$ cat src/rtl/mybus_resp_mc.sv
// mybus_resp_mc : multi-channel MyBus responder.
//
// Each of NCH request channels pushes {data} into its own DEPTH-entry FIFO
// when start[i] is seen while ready[i] is high. Buffered words are drained
// round-robin onto a single registered valid/ack output port.
//
// Ports:
//   ck         clock
//   srst_n     synchronous active-low reset
//   start      per-channel request strobe
//   data       per-channel request data, channel i at [i*DATA_W +: DATA_W]
//   ready      registered per-channel "can accept" flag
//   dataReady  registered output valid
//   dataOut    registered output data
//   chOut      source channel of dataOut
//   dataAck    consumer accepts dataOut
//   ovf        sticky per-channel overflow (request dropped while !ready)
//   clr_ovf    clears ovf (and parErr); a same-cycle drop still sets its bit
//   dataPar    (MYBUS_RESP_PARITY_EN) even parity of {chOut, dataOut}
//   parErr     (MYBUS_RESP_PARITY_EN) sticky stored-parity mismatch flag
//
// Optional feature macro: MYBUS_RESP_PARITY_EN

module mybus_resp_mc #(
    parameter int NCH    = 4,
    parameter int DATA_W = 8,
    parameter int DEPTH  = 4
) (
    input  logic                   ck,
    input  logic                   srst_n,
    input  logic [NCH-1:0]         start,
    input  logic [NCH*DATA_W-1:0]  data,
    output logic [NCH-1:0]         ready,
    output logic                   dataReady,
    output logic [DATA_W-1:0]      dataOut,
    output logic [$clog2(NCH)-1:0] chOut,
    input  logic                   dataAck,
    output logic [NCH-1:0]         ovf,
`ifdef MYBUS_RESP_PARITY_EN
    output logic                   dataPar,
    output logic                   parErr,
`endif
    input  logic                   clr_ovf
);

    localparam int CH_W = $clog2(NCH);
    localparam int PW   = $clog2(DEPTH);
    localparam int CW   = PW + 1;
`ifdef MYBUS_RESP_PARITY_EN
    localparam int EW   = DATA_W + 1;   // {parity, data}
`else
    localparam int EW   = DATA_W;
`endif

    typedef enum logic {IDLE = 1'b0, HOLD = 1'b1} state_t;

    state_t          state_q, state_nxt;
    logic [EW-1:0]   mem [NCH][DEPTH];
    logic [EW-1:0]   wr_entry [NCH];
    logic [PW-1:0]   wr_ptr [NCH];
    logic [PW-1:0]   rd_ptr [NCH];
    logic [CW-1:0]   count_q [NCH];
    logic [CW-1:0]   count_nxt [NCH];
    logic [NCH-1:0]  push, pop, nonempty;
    logic [CH_W-1:0] last_grant, grant_idx;
    logic            grant_valid, load;
    logic [EW-1:0]   rd_entry;

    // Acceptance uses only the registered ready, never the current pop.
    assign push = start & ready;

    always_comb begin
        for (int i = 0; i < NCH; i++) begin
`ifdef MYBUS_RESP_PARITY_EN
            wr_entry[i] = {^data[i*DATA_W +: DATA_W], data[i*DATA_W +: DATA_W]};
`else
            wr_entry[i] = data[i*DATA_W +: DATA_W];
`endif
            nonempty[i]  = (count_q[i] != '0);
            count_nxt[i] = count_q[i] + CW'(push[i]) - CW'(pop[i]);
        end
    end

    // Round-robin scan starting just after the last granted channel. Only
    // entries already stored (registered counts) are eligible.
    always_comb begin
        int              idx;
        logic [CH_W-1:0] cidx;
        // NOTE: every signal driven here gets a default first so no latch is inferred.
        grant_valid = 1'b0;
        grant_idx   = '0;
        for (int k = 1; k <= NCH; k++) begin
            idx  = (int'(last_grant) + k) % NCH;
            cidx = CH_W'(idx);
            if (!grant_valid && nonempty[cidx]) begin
                grant_valid = 1'b1;
                grant_idx   = cidx;
            end
        end
    end

    assign rd_entry = mem[grant_idx][rd_ptr[grant_idx]];

    // Output FSM: state register.
    always_ff @(posedge ck) begin
        // NOTE: sequential state uses non-blocking assignments so every flop samples pre-edge values.
        if (!srst_n) state_q <= IDLE;
        else         state_q <= state_nxt;
    end

    // Output FSM: next state. In HOLD an ack with more data reloads in place.
    always_comb begin
        state_nxt = state_q;
        unique case (state_q)
            IDLE: state_nxt = grant_valid ? HOLD : IDLE;
            HOLD: if (dataAck) state_nxt = grant_valid ? HOLD : IDLE;
            default: state_nxt = IDLE;
        endcase
    end

    // Output FSM: outputs / control decode.
    always_comb begin
        load = grant_valid && ((state_q == IDLE) || dataAck);
        pop  = '0;
        if (load) pop[grant_idx] = 1'b1;
        dataReady = (state_q == HOLD);
    end

    // FIFO bookkeeping, ready, overflow and arbitration history.
    always_ff @(posedge ck) begin
        if (!srst_n) begin
            last_grant <= CH_W'(NCH - 1);   // channel 0 wins first after reset
            ready      <= '0;
            ovf        <= '0;
            for (int i = 0; i < NCH; i++) begin
                wr_ptr[i]  <= '0;
                rd_ptr[i]  <= '0;
                count_q[i] <= '0;
            end
        end else begin
            if (load) last_grant <= grant_idx;
            for (int i = 0; i < NCH; i++) begin
                if (push[i]) wr_ptr[i] <= wr_ptr[i] + 1'b1;
                if (pop[i])  rd_ptr[i] <= rd_ptr[i] + 1'b1;
                count_q[i] <= count_nxt[i];
                ready[i]   <= (count_nxt[i] < CW'(DEPTH));
            end
            // Set wins over clear for a drop in the same cycle as clr_ovf.
            ovf <= (clr_ovf ? '0 : ovf) | (start & ~ready);
        end
    end

    // NOTE: FIFO storage has no reset; validity is tracked by the counts alone.
    always_ff @(posedge ck) begin
        for (int i = 0; i < NCH; i++) begin
            if (push[i]) mem[i][wr_ptr[i]] <= wr_entry[i];
        end
    end

    // Output data path: loaded on a grant, held otherwise.
    always_ff @(posedge ck) begin
        if (!srst_n) begin
            dataOut <= '0;
            chOut   <= '0;
`ifdef MYBUS_RESP_PARITY_EN
            dataPar <= 1'b0;
            parErr  <= 1'b0;
`endif
        end else begin
            if (load) begin
                dataOut <= rd_entry[DATA_W-1:0];
                chOut   <= grant_idx;
`ifdef MYBUS_RESP_PARITY_EN
                dataPar <= ^{grant_idx, rd_entry[DATA_W-1:0]};
`endif
            end
`ifdef MYBUS_RESP_PARITY_EN
            parErr <= (clr_ovf ? 1'b0 : parErr) |
                      (load && (rd_entry[DATA_W] != ^rd_entry[DATA_W-1:0]));
`endif
        end
    end

endmodule
$ cat config.mk
export PLATFORM = ihp-sg13g2
export DESIGN_NAME = mybus_resp_mc
export DESIGN_NICKNAME = d
export VERILOG_FILES = /design/src/rtl/mybus_resp_mc.sv
export SDC_FILE = /design/constraint.sdc
export NUM_CORES = 1
export LEC_CHECK = 0
export BUFFER_PORTS_ARGS = -buffer_cell sg13g2_buf_1
export CAP_MARGIN = 30
export CORE_ASPECT_RATIO = 1.25
export CORE_UTILIZATION = 56
export CTS_BUF_LIST = sg13g2_buf_16
export DETAILED_ROUTE_END_ITERATION = 10
export PLACE_DENSITY = 0.79
export SLEW_MARGIN = 25
export SYNTH_ARGS = -nofsm -noshare
export SYNTH_HDL_FRONTEND = slang
export SYNTH_SLANG_ARGS = --single-unit
$ cat constraint.sdc
create_clock -name ck -period 2.6 [get_ports ck]
set_clock_uncertainty 0.15 [all_clocks]
set_input_delay 0.39 -clock ck [delete_from_list [all_inputs] [get_ports ck]]
set_output_delay 0.39 -clock ck [all_outputs]
set_load 0.005 [all_outputs]
==> impl_metrics.tcl, run 1 <==
set metrics [dict create \
    synth-seq-cells 177 \
    p_sw_share_pct 23.6 \
    numCtsBuffers 49 \
    grt_pass1_wl_um 44200 \
    critPathArrivalTime_ns 2.44 \
    status "finished with violations" \
    hold_path.class "flop to flop" \
    power_density_mw_per_mm2 706 \
    p_sw_mw 3.15 \
    ctsResizeCount 0 \
    finalSetupViolations 0 \
    path_class "flop to flop" \
    cp-end-kind "flop" \
    port_buffers 58 \
    p_seq_share_pct 40.8 \
    power_frac_comb_pct 30.9 \
    drv_cap 0 \
    synth_top_area_share_pct 57.5 \
    syn_area_mm2 0.0151 \
    drive_gt1_share_pct 6.66 \
    critPathLaunchType "flop" \
    grt_pass1_vias 5832 \
    postLayoutCellArea_mm2 0.0189 \
    p_int_mw 10.2 \
    layout_common_cells "dfrbpq_1 (177), tiehi (177), mux2_1 (145), buf_1 (92), buf_16 (49)" \
    fin_nets 928 \
    die_y_um 218 \
    routabilityCongestion 0.515 \
    finalCritPeriodShare_pct 93.3 \
    grt_usage_pct 10.1 \
    taps 0 \
    place_area_mm2 0.0166 \
    area_growth_pct 25.6 \
    dieWidth_um 182 \
    ys_top_cells_by_area "dfrbpq_1 (58%), mux2_1 (17%), mux4_1 (8.6%), nor2_1 (2.0%), xnor2_1 (1.9%)" \
    violations "fanout limit" \
    initial_core_util_pct 56.7 \
    preCtsSetupSlack_ns 0.246 \
    grt_start_max_net_pins 17 \
    overflow 0 \
    avgSynthCellArea_um2 24.7 \
    hold_buffers 0 \
    drt_iter0_markers 319 \
    root_buffer "buf_16" \
    layout_min_cycle_time_ns 2.43 \
    tightest_slew_ns 0.568 \
    drv_fanout 1 \
    cp-startpoint "count_q[3][0]" \
    ioPinCount 59 \
    setup_tns_ns 0 \
    synth_cells 609 \
    report.final.slew_viol_count 0 \
    worstPathRequired_ns 2.61 \
    n_antenna_cell 0 \
    antenna_found_initial 0 \
    cp_max_fo 8 \
    drc 0 \
    cts.sinks 177 \
    viasPerCell 6.13 \
    ir_drop_mv 5.92 \
    reg2reg_setup_slack_ns 0.17 \
    r2r_start "count_q[3][0]" \
    hpwl_um 20700 \
    fmax_mhz 412 \
    pwr-share-clk_pct 28.3 \
    synth_area_leader_cell "dfrbpq_1" \
    path_clk_slew_ns 0.02 \
    clock_latency_ns 0.29 \
    fin_ws_ns 0.174 \
    final_core_util_pct 71.3 \
    postCtsSetupBuffers 0 \
    max_slew_margin_pct 77.3 \
    htree_num_levels 5 \
    rows 48 \
    postRouteAntennaNets 0 \
    routedWlPerCell_um 32.6 \
    hold_viol 0 \
    tritoncts "built" \
    first_pass_iters 5 \
    power_leakage_nw 628 \
    power_mw 13.4 \
    yosysSeqAreaShare_pct 57.5 \
    rsz0062_at_grt "false" \
    yosys.cell_types.count 33 \
    cts_max_path_buffers 3 \
    core-area_mm2 0.0266 \
    die-area_mm2 0.0397 \
    min-delay-start "dataOut[2]" \
    yosysWarningCount 1 \
    dr_total_vias 5522 \
    drt-total-wl_um 29400 \
]
final timing paths:
check	end	cells past startpoint
setup reg to reg	dataOut[5]	9
hold reg to reg	dataOut[2]	2
setup / recovery	dataOut[5]	9
hold / removal	dataOut[2]	2
area by class of cell:
type / instances / area, um^2
multi-input cells: 378 / 5930
fillers: 1078 / 7630
clock buffers: 49 / 2220
repair buffers: 93 / 677
tie cells: 177 / 1280
flip-flops and latches: 177 / 8670
inverters: 12 / 65.3
clock inverters: 15 / 81.6
metal layers:
metal,up-vias,wire length [um],GRT usage [%]
Metal5,-,0,0
Metal4,0,1190,0.441
Metal3,151,11900,14.6
Metal2,2613,16300,26.9
Metal1,2758,-,-
sequential cells by signal (all words and copies together) (netlist names):
register and cells:
mem 128, count_q 12, dataOut 8, rd_ptr 8, wr_ptr 8, ovf 4, ready 4, chOut 2
last_grant 2, dataReady 1
synthesized netlist by cell type, drive strengths merged:
master,n
a21o,2
nand3b,1
dfrbpq,177
mux4,34
nor2b,3
and3,2
or2,2
nand3,9
xnor2,20
and2,13
buf,41
mux2,145
a21oi,7
nand2b,2
xor2,12
nand2,33
or4,2
or3,2
a221oi,3
nor3,19
a22oi,17
o21ai,7
inv,12
nor4,2
tiehi,1
nor2,41
power by group through the flow:
stage / logic (mW) / clock network [mW] / registers [mW]
finish: 4.13 / 3.78 / 5.45
floorplan: 3.46 / 0 / 5.30
detailed placement: 4.04 / 0 / 5.46
global placement: 3.92 / 0 / 5.41
CTS: 4.12 / 3.80 / 5.45
global route: 4.40 / 3.92 / 5.52
critical path: stages, from the launching register on:
cell,delay [ns]
dfrbpq_1,0.22
or3_1,0.21
a221oi_1,0.28
a21oi_2,0.12
nor2_1,0.30
buf_1,0.40
mux4_1,0.33
mux2_1,0.12
a22oi_1,0.09
nand2_1,0.08
stage by stage:
| stage | std cells | hold slack (ns) |
|---|---|---|
| finish | 901 | 0.124 |
| global route | 901 | 0.147 |
| CTS | 901 | 0.128 |
| detailed placement | 837 | 0.122 |
| global placement | 837 | 0.119 |
| floorplan | 785 | 0.118 |
kinds of logic (layout without fill, tap and decap cells):
logic type,count (synthesis),in the layout,synth area share (%)
flip-flops,177,177,57.5
AO/OA/AOI/OAI,36,36,2.56
other,1,177,0.0482
XOR/XNOR,32,32,3.08
AND/OR/NAND/NOR,131,131,7.65
multiplexers,179,179,26.1
buffers and inverters,53,169,3.07
No activity file was read; power rests on OpenSTA's default activity.
==> run 2: changes to the inputs <==
- ABC_AREA: unset -> 1
- PLACE_DENSITY: 0.79 -> 0.78
==> run 2 against run 1 <==
Effect of this change: the flow still finishes with violations (fanout limit); count of clock-buffer cells in the layout unchanged; combinational power up 11%; clock power barely moved; non-clock buffer count grew 47; wire length is 14% higher; final area is 8.6% higher; final cell count grew 61%; global-route usage increased by 0.62 points; sequential power about the same; register-to-register slack better by 0.098 ns; critical path depth is 9 higher; critical endpoint is now dataOut[6]; largest cell class unchanged; highest routed layer is now Metal5.
==> impl_metrics.tcl, run 2 <==
set metrics [dict create \
    drt_iter0_markers 620 \
    cp_max_fo 8 \
    viasPerCell 5.66 \
    metal2_usage_pct 30.8 \
    dieWidth_um 189 \
    root_buffer "buf_16" \
    postLayoutCellArea_mm2 0.0206 \
    postRouteAntennaNets 0 \
    drive_gt1_share_pct 9.61 \
    first_pass_iters 5 \
    critPathLaunchType "flop" \
    dr_total_vias 8196 \
    drv_cap 0 \
    violations "fanout limit" \
    routedWlPerCell_um 23.2 \
    overflow 0 \
    cp-end-kind "flop" \
    hpwl_um 26100 \
    power_density_mw_per_mm2 674 \
    htree_num_levels 5 \
    numCtsBuffers 49 \
    final_common_cell "nand2_1" \
    drv_fanout 1 \
    use_metal3_pct 13.8 \
    max_slew_margin_pct 73.1 \
    fmax_mhz 430 \
    report.final.slew_viol_count 0 \
    worstPathRequired_ns 2.62 \
    synth_most_common_cell "nand2_1" \
    power_leakage_nw 656 \
    fin_nets 1474 \
    ir_drop_mv 16.8 \
    crit_top_cell "nand2_1" \
    critPathMaxStageDelay_ns 0.25 \
    hold_buffers 0 \
    finalSetupViolations 0 \
    die_y_um 227 \
    hold_viol 0 \
    critPathArrivalTime_ns 2.34 \
    path_cells "buf_1 -> nand3_1 -> nand2_1 -> nand2_2 -> nand3_1 -> nand2_1 -> nor2b_2 -> buf_1 -> buf_1 -> buf_1 -> nand3_1 -> nand2_1 -> nor2_1 -> nand2_1 -> nand3_1 -> nand2_1 -> nor2b_2 -> nor2_2" \
    rows 50 \
    synth-seq-cells 177 \
    rsz0062_at_grt "false" \
    port_buffers 58 \
    die-area_mm2 0.0428 \
    finalNonFillerCells 1447 \
    grt_start_max_net_pins 17 \
    largest_reg_flops 128 \
    setup_tns_ns 0 \
    path_clk_slew_ns 0.02 \
    ys_top_cells_by_count "nand2_1 (284), dfrbpq_1 (177), nor2_1 (145), a21oi_1 (88), nand3_1 (85)" \
    grt_pass1_vias 7969 \
    yosysWarningCount 1 \
    crit_slowest_cell "dfrbpq_1" \
    synth_top_area_share_pct 52.5 \
    layout_common_cells "nand2_1 (284), dfrbpq_1 (177), tiehi (177), nor2_1 (145), buf_1 (133)" \
    place_area_mm2 0.0182 \
    grt_pass1_wl_um 52800 \
    tritoncts "built" \
    top_usage_layer "Metal2" \
    drt-total-wl_um 33500 \
    synth_cells 1120 \
    drc 0 \
    status "finished with violations" \
    n_antenna_cell 0 \
    fin_ws_ns 0.273 \
    cpLargestDelayFamily "simple AND/OR/NAND/NOR gates" \
    tightest_slew_ns 0.675 \
    clock_latency_ns 0.29 \
    initial_core_util_pct 57.0 \
    core-area_mm2 0.0289 \
    final_core_util_pct 71.0 \
    yosysSeqAreaShare_pct 52.5 \
    grt_usage_pct 10.7 \
    hold_path.class "input pin to flop" \
    routabilityCongestion 0.497 \
    path_buf_inv 4 \
    synth_area_leader_cell "dfrbpq_1" \
    preCtsSetupSlack_ns 0.244 \
    finalCritPeriodShare_pct 89.5 \
    taps 0 \
    dp_cells 1381 \
    cts_max_path_buffers 3 \
    ys_top_cells_by_area "dfrbpq_1 (53%), nand2_1 (12%), nor2_1 (6.4%), a21oi_1 (4.8%), nand3_1 (4.7%)" \
    area_growth_pct 24.5 \
    path_class "flop to flop" \
    cts.sinks 177 \
    avgSynthCellArea_um2 14.7 \
    yosys.cell_types.count 28 \
    antenna_found_initial 0 \
    grt_use_metal4_pct 0.558 \
    ys.flop_type "dfrbpq_1" \
    ioPinCount 59 \
    layout_min_cycle_time_ns 2.33 \
    syn_area_mm2 0.0165 \
]
run 2: kinds of logic (layout without fill, tap and decap cells):
| kind of cell | Yosys count | in the layout | share of synthesized area, % |
|---|---|---|---|
| XOR/XNOR | 11 | 11 | 0.967 |
| other | 1 | 177 | 0.0440 |
| buffers and inverters | 132 | 283 | 6.21 |
| AO/OA/AOI/OAI | 166 | 166 | 9.20 |
| flip-flops | 177 | 177 | 52.5 |
| AND/OR/NAND/NOR | 633 | 633 | 31.0 |
run 2: worst reg2reg max path, stage delays in order (launching register included):
cell and delay [ns]:
dfrbpq_1 0.25, buf_1 0.18, nand3_1 0.10, nand2_1 0.09, nand2_2 0.10, nand3_1 0.08, nand2_1 0.08, nor2b_2 0.14
buf_1 0.18, buf_1 0.15, buf_1 0.20, nand3_1 0.14, nand2_1 0.06, nor2_1 0.04, nand2_1 0.04, nand3_1 0.08
nand2_1 0.06, nor2b_2 0.04, nor2_2 0.04
run 2: layout make-up:
cell class	instances	area [um^2]
sequential	177	8670
fill	1381	8390
multi-input combinational	810	6800
clock buffer	49	2220
tie	177	1280
timing repair buffer	140	1040
inverter	79	448
clock inverter	15	81.6
run 2: stage by stage:
| step | hold WS (ns) | power, mW |
|---|---|---|
| detailed placement | 0.131 | 9.96 |
| floorplan | 0.118 | 8.91 |
| global placement | 0.128 | 9.85 |
| CTS | 0.105 | 13.8 |
| global route | 0.106 | 14.6 |
| finish | 0.135 | 13.9 |
run 2: metal layers:
| layer | wire [um] | vias to the layer above |
|---|---|---|
| Metal2 | 18600 | 3677 |
| Metal5 | 35 | - |
| Metal1 | - | 4191 |
| Metal3 | 12200 | 323 |
| Metal4 | 2620 | 5 |
run 2: path summary, 6_finish.rpt:
check | startpoint | end | slack [ns] | cells after the start
worst max-delay path | last_grant[0] | dataOut[6] | 0.27 | 18
worst max register to register | last_grant[0] | dataOut[6] | 0.27 | 18
worst min register to register | mem[3][5] | mem[3][5] | 0.14 | 2
worst min-delay path | data[21] | mem[2][5] | 0.13 | 3
run 2: report_power, final:
part,switching (mW),internal (mW),total [mW]
Combinational,2.99,1.61,4.60
Sequential,0.439,5.04,5.48
Clock,1.03,2.75,3.78
run 2: timing repair:
action / CTS / global route
gates resized for setup: 0 / 1
setup buffers: 0 / 2
setup endpoints to repair: 0 / 3
==> run 3: changes to the inputs <==
==> constraint.sdc (replaced) <==
create_clock -name ck -period 2.6 [get_ports ck]
set_clock_uncertainty 0.15 [all_clocks]
set_input_delay 0.78 -clock ck [delete_from_list [all_inputs] [get_ports ck]]
set_output_delay 0.78 -clock ck [all_outputs]
set_load 0.005 [all_outputs]
==> run 3 against run 2 <==
Effect of this change: the flow still finishes with violations (fanout limit); final cell count hardly changed; sequential share of layout area barely moved; worst setup slack got worse by 0.050 ns; largest cell class unchanged; via count is 1.0% lower; register-to-register slack got worse by 0.05 ns; clock power barely moved; largest power group unchanged.
==> impl_metrics.tcl, run 3 (synthesis results as in run 2) <==
set metrics [dict create \
    drt_iter0_markers 436 \
    overflow 0 \
    routabilityCongestion 0.495 \
    hold_path.class "flop to flop" \
    r2r_start "last_grant[0]" \
    antenna_found_initial 0 \
    clock_latency_ns 0.29 \
    final_common_cell "nand2_1" \
    preCtsSetupSlack_ns 0.208 \
    path_class "flop to flop" \
    layout_common_cells "nand2_1 (283), dfrbpq_1 (177), tiehi (177), nor2_1 (145), buf_1 (132)" \
    finalCritPeriodShare_pct 91.4 \
    hpwl_um 25700 \
    worstSetupEndpoint "dataOut[2]" \
    p_int_mw 9.35 \
    finalSetupViolations 0 \
    htree_num_levels 5 \
    core-area_mm2 0.0289 \
    path_clk_slew_ns 0.02 \
    violations "fanout limit" \
    status "finished with violations" \
    p_sw_share_pct 32.6 \
    tightest_slew_ns 0.605 \
    ioPinCount 59 \
    rows 50 \
    drv_fanout 1 \
    grt_pass1_wl_um 52800 \
    routedWlPerCell_um 23.1 \
    port_buffers 58 \
    n_antenna_cell 0 \
    p_seq_share_pct 39.2 \
    worstPathRequired_ns 2.62 \
    reg2reg_setup_slack_ns 0.22 \
    tritoncts "built" \
    power_density_mw_per_mm2 675 \
    drt-total-wl_um 33500 \
    drv_cap 0 \
    largest_reg_flops 128 \
    cts_max_path_buffers 3 \
    power_frac_comb_pct 33.5 \
    numCtsBuffers 49 \
    fill_cells 1360 \
    grt_start_max_net_pins 17 \
    critPathLaunchType "flop" \
    die-area_mm2 0.0428 \
    r2r_end "dataOut[2]" \
    ir_drop_mv 12.9 \
    setup_tns_ns 0 \
    postRouteAntennaNets 0 \
    rr_worst_depth 19 \
    fin_ws_ns 0.223 \
    hold_viol 0 \
    pwr-share-clk_pct 27.3 \
    cp-startpoint "last_grant[0]" \
    max_slew_margin_pct 75.9 \
    p_sw_mw 4.52 \
    hold_buffers 0 \
    dieWidth_um 189 \
    fin_nets 1473 \
    layout_min_cycle_time_ns 2.38 \
    critPathArrivalTime_ns 2.40 \
    fmax_mhz 421 \
    power_leakage_nw 662 \
    area_growth_pct 24.4 \
    die_y_um 227 \
    rsz0062_at_grt "false" \
    first_pass_iters 4 \
    drive_gt1_share_pct 9.68 \
    cp-end-kind "flop" \
    viasPerCell 5.61 \
    drc 0 \
    initial_core_util_pct 57.0 \
    root_buffer "buf_16" \
    grt_usage_pct 10.7 \
    report.final.slew_viol_count 0 \
    taps 0 \
    dr_total_vias 8113 \
    grt_pass1_vias 7968 \
    cp_max_fo 8 \
    cts.sinks 177 \
]
[run 3: changes by cell type in the layout (fill, tap and decap cells not counted)]
cell / previous run / this run
buf_1: 133 / 132
buf_2: 6 / 7
buf_8: 1 / 0
nand2_1: 284 / 283
nand2_2: 41 / 42
[run 3: metrics by stage]
stage | util (%) | hold WS [ns] | cells | total power [mW] | area, um^2
after floorplan | - | 0.118 | 1296 | 8.91 | 17800
after global placement | 62.9 | 0.127 | 1378 | 9.80 | 18200
after detailed placement | 62.9 | 0.132 | 1378 | 9.94 | 18200
after CTS | 70.8 | 0.140 | 1442 | 13.8 | 20500
after global routing | 71.0 | 0.154 | 1446 | 14.6 | 20500
final | 71.0 | 0.141 | 1446 | 13.9 | 20500
[run 3: cell type report]
class	instances	area, um^2	share of cell area [%]
clock inverters	15	81.6	0.398
flip-flops and latches	177	8670	42.2
repair buffers	139	1020	4.97
inverters	79	448	2.18
tie cells	177	1280	6.26
clock buffers	49	2220	10.8
multi-input cells	810	6800	33.1
[run 3: worst min path at each step]
stage               slack, ns  cells after the start        from    endpoint
floorplan                0.12                      2  mem[0][24]  mem[0][24]
global placement         0.13                      2  mem[0][30]  mem[0][30]
detailed placement       0.13                      2   mem[3][7]   mem[3][7]
CTS                      0.14                      2   mem[3][7]   mem[3][7]
global route             0.15                      2   mem[3][2]   mem[3][2]
finish                   0.14                      2  mem[3][30]  mem[3][30]
[run 3: metal layers]
layer	wire length [um]	GRT usage, %	vias up
Metal1	-	-	4185
Metal2	19100	30.0	3668
Metal3	12600	14.3	255
Metal4	1740	0.642	5
Metal5	40	0	-
[run 3: what timing repair did]
action                                  in CTS  in global routing
setup buffers                                0                  4
resized for setup                            0                  2
endpoints found under the setup margin       0                  5
[run 3: critical path, stage by stage, from the launching register on]
cell and delay [ns]:
dfrbpq_1 0.25, buf_1 0.18, nand3_1 0.11, nand2_1 0.11, nand2_2 0.11, nor2_2 0.08, nand2_2 0.05, nand3_1 0.06
nand2_2 0.11, buf_1 0.17, buf_2 0.15, buf_1 0.15, nand3_1 0.07, nand2_1 0.13, nor2_1 0.13, nand2_2 0.07
nand3_1 0.05, nand2_2 0.05, nor2b_2 0.06, nor2_2 0.03
[run 3: power by group through the flow]
stage / registers, mW / clock network [mW] / logic [mW]
CTS: 5.44 / 3.81 / 4.54
finish: 5.44 / 3.79 / 4.64
global route: 5.50 / 3.92 / 5.17
global placement: 5.43 / 0 / 4.37
detailed placement: 5.45 / 0 / 4.49
floorplan: 5.30 / 0 / 3.61
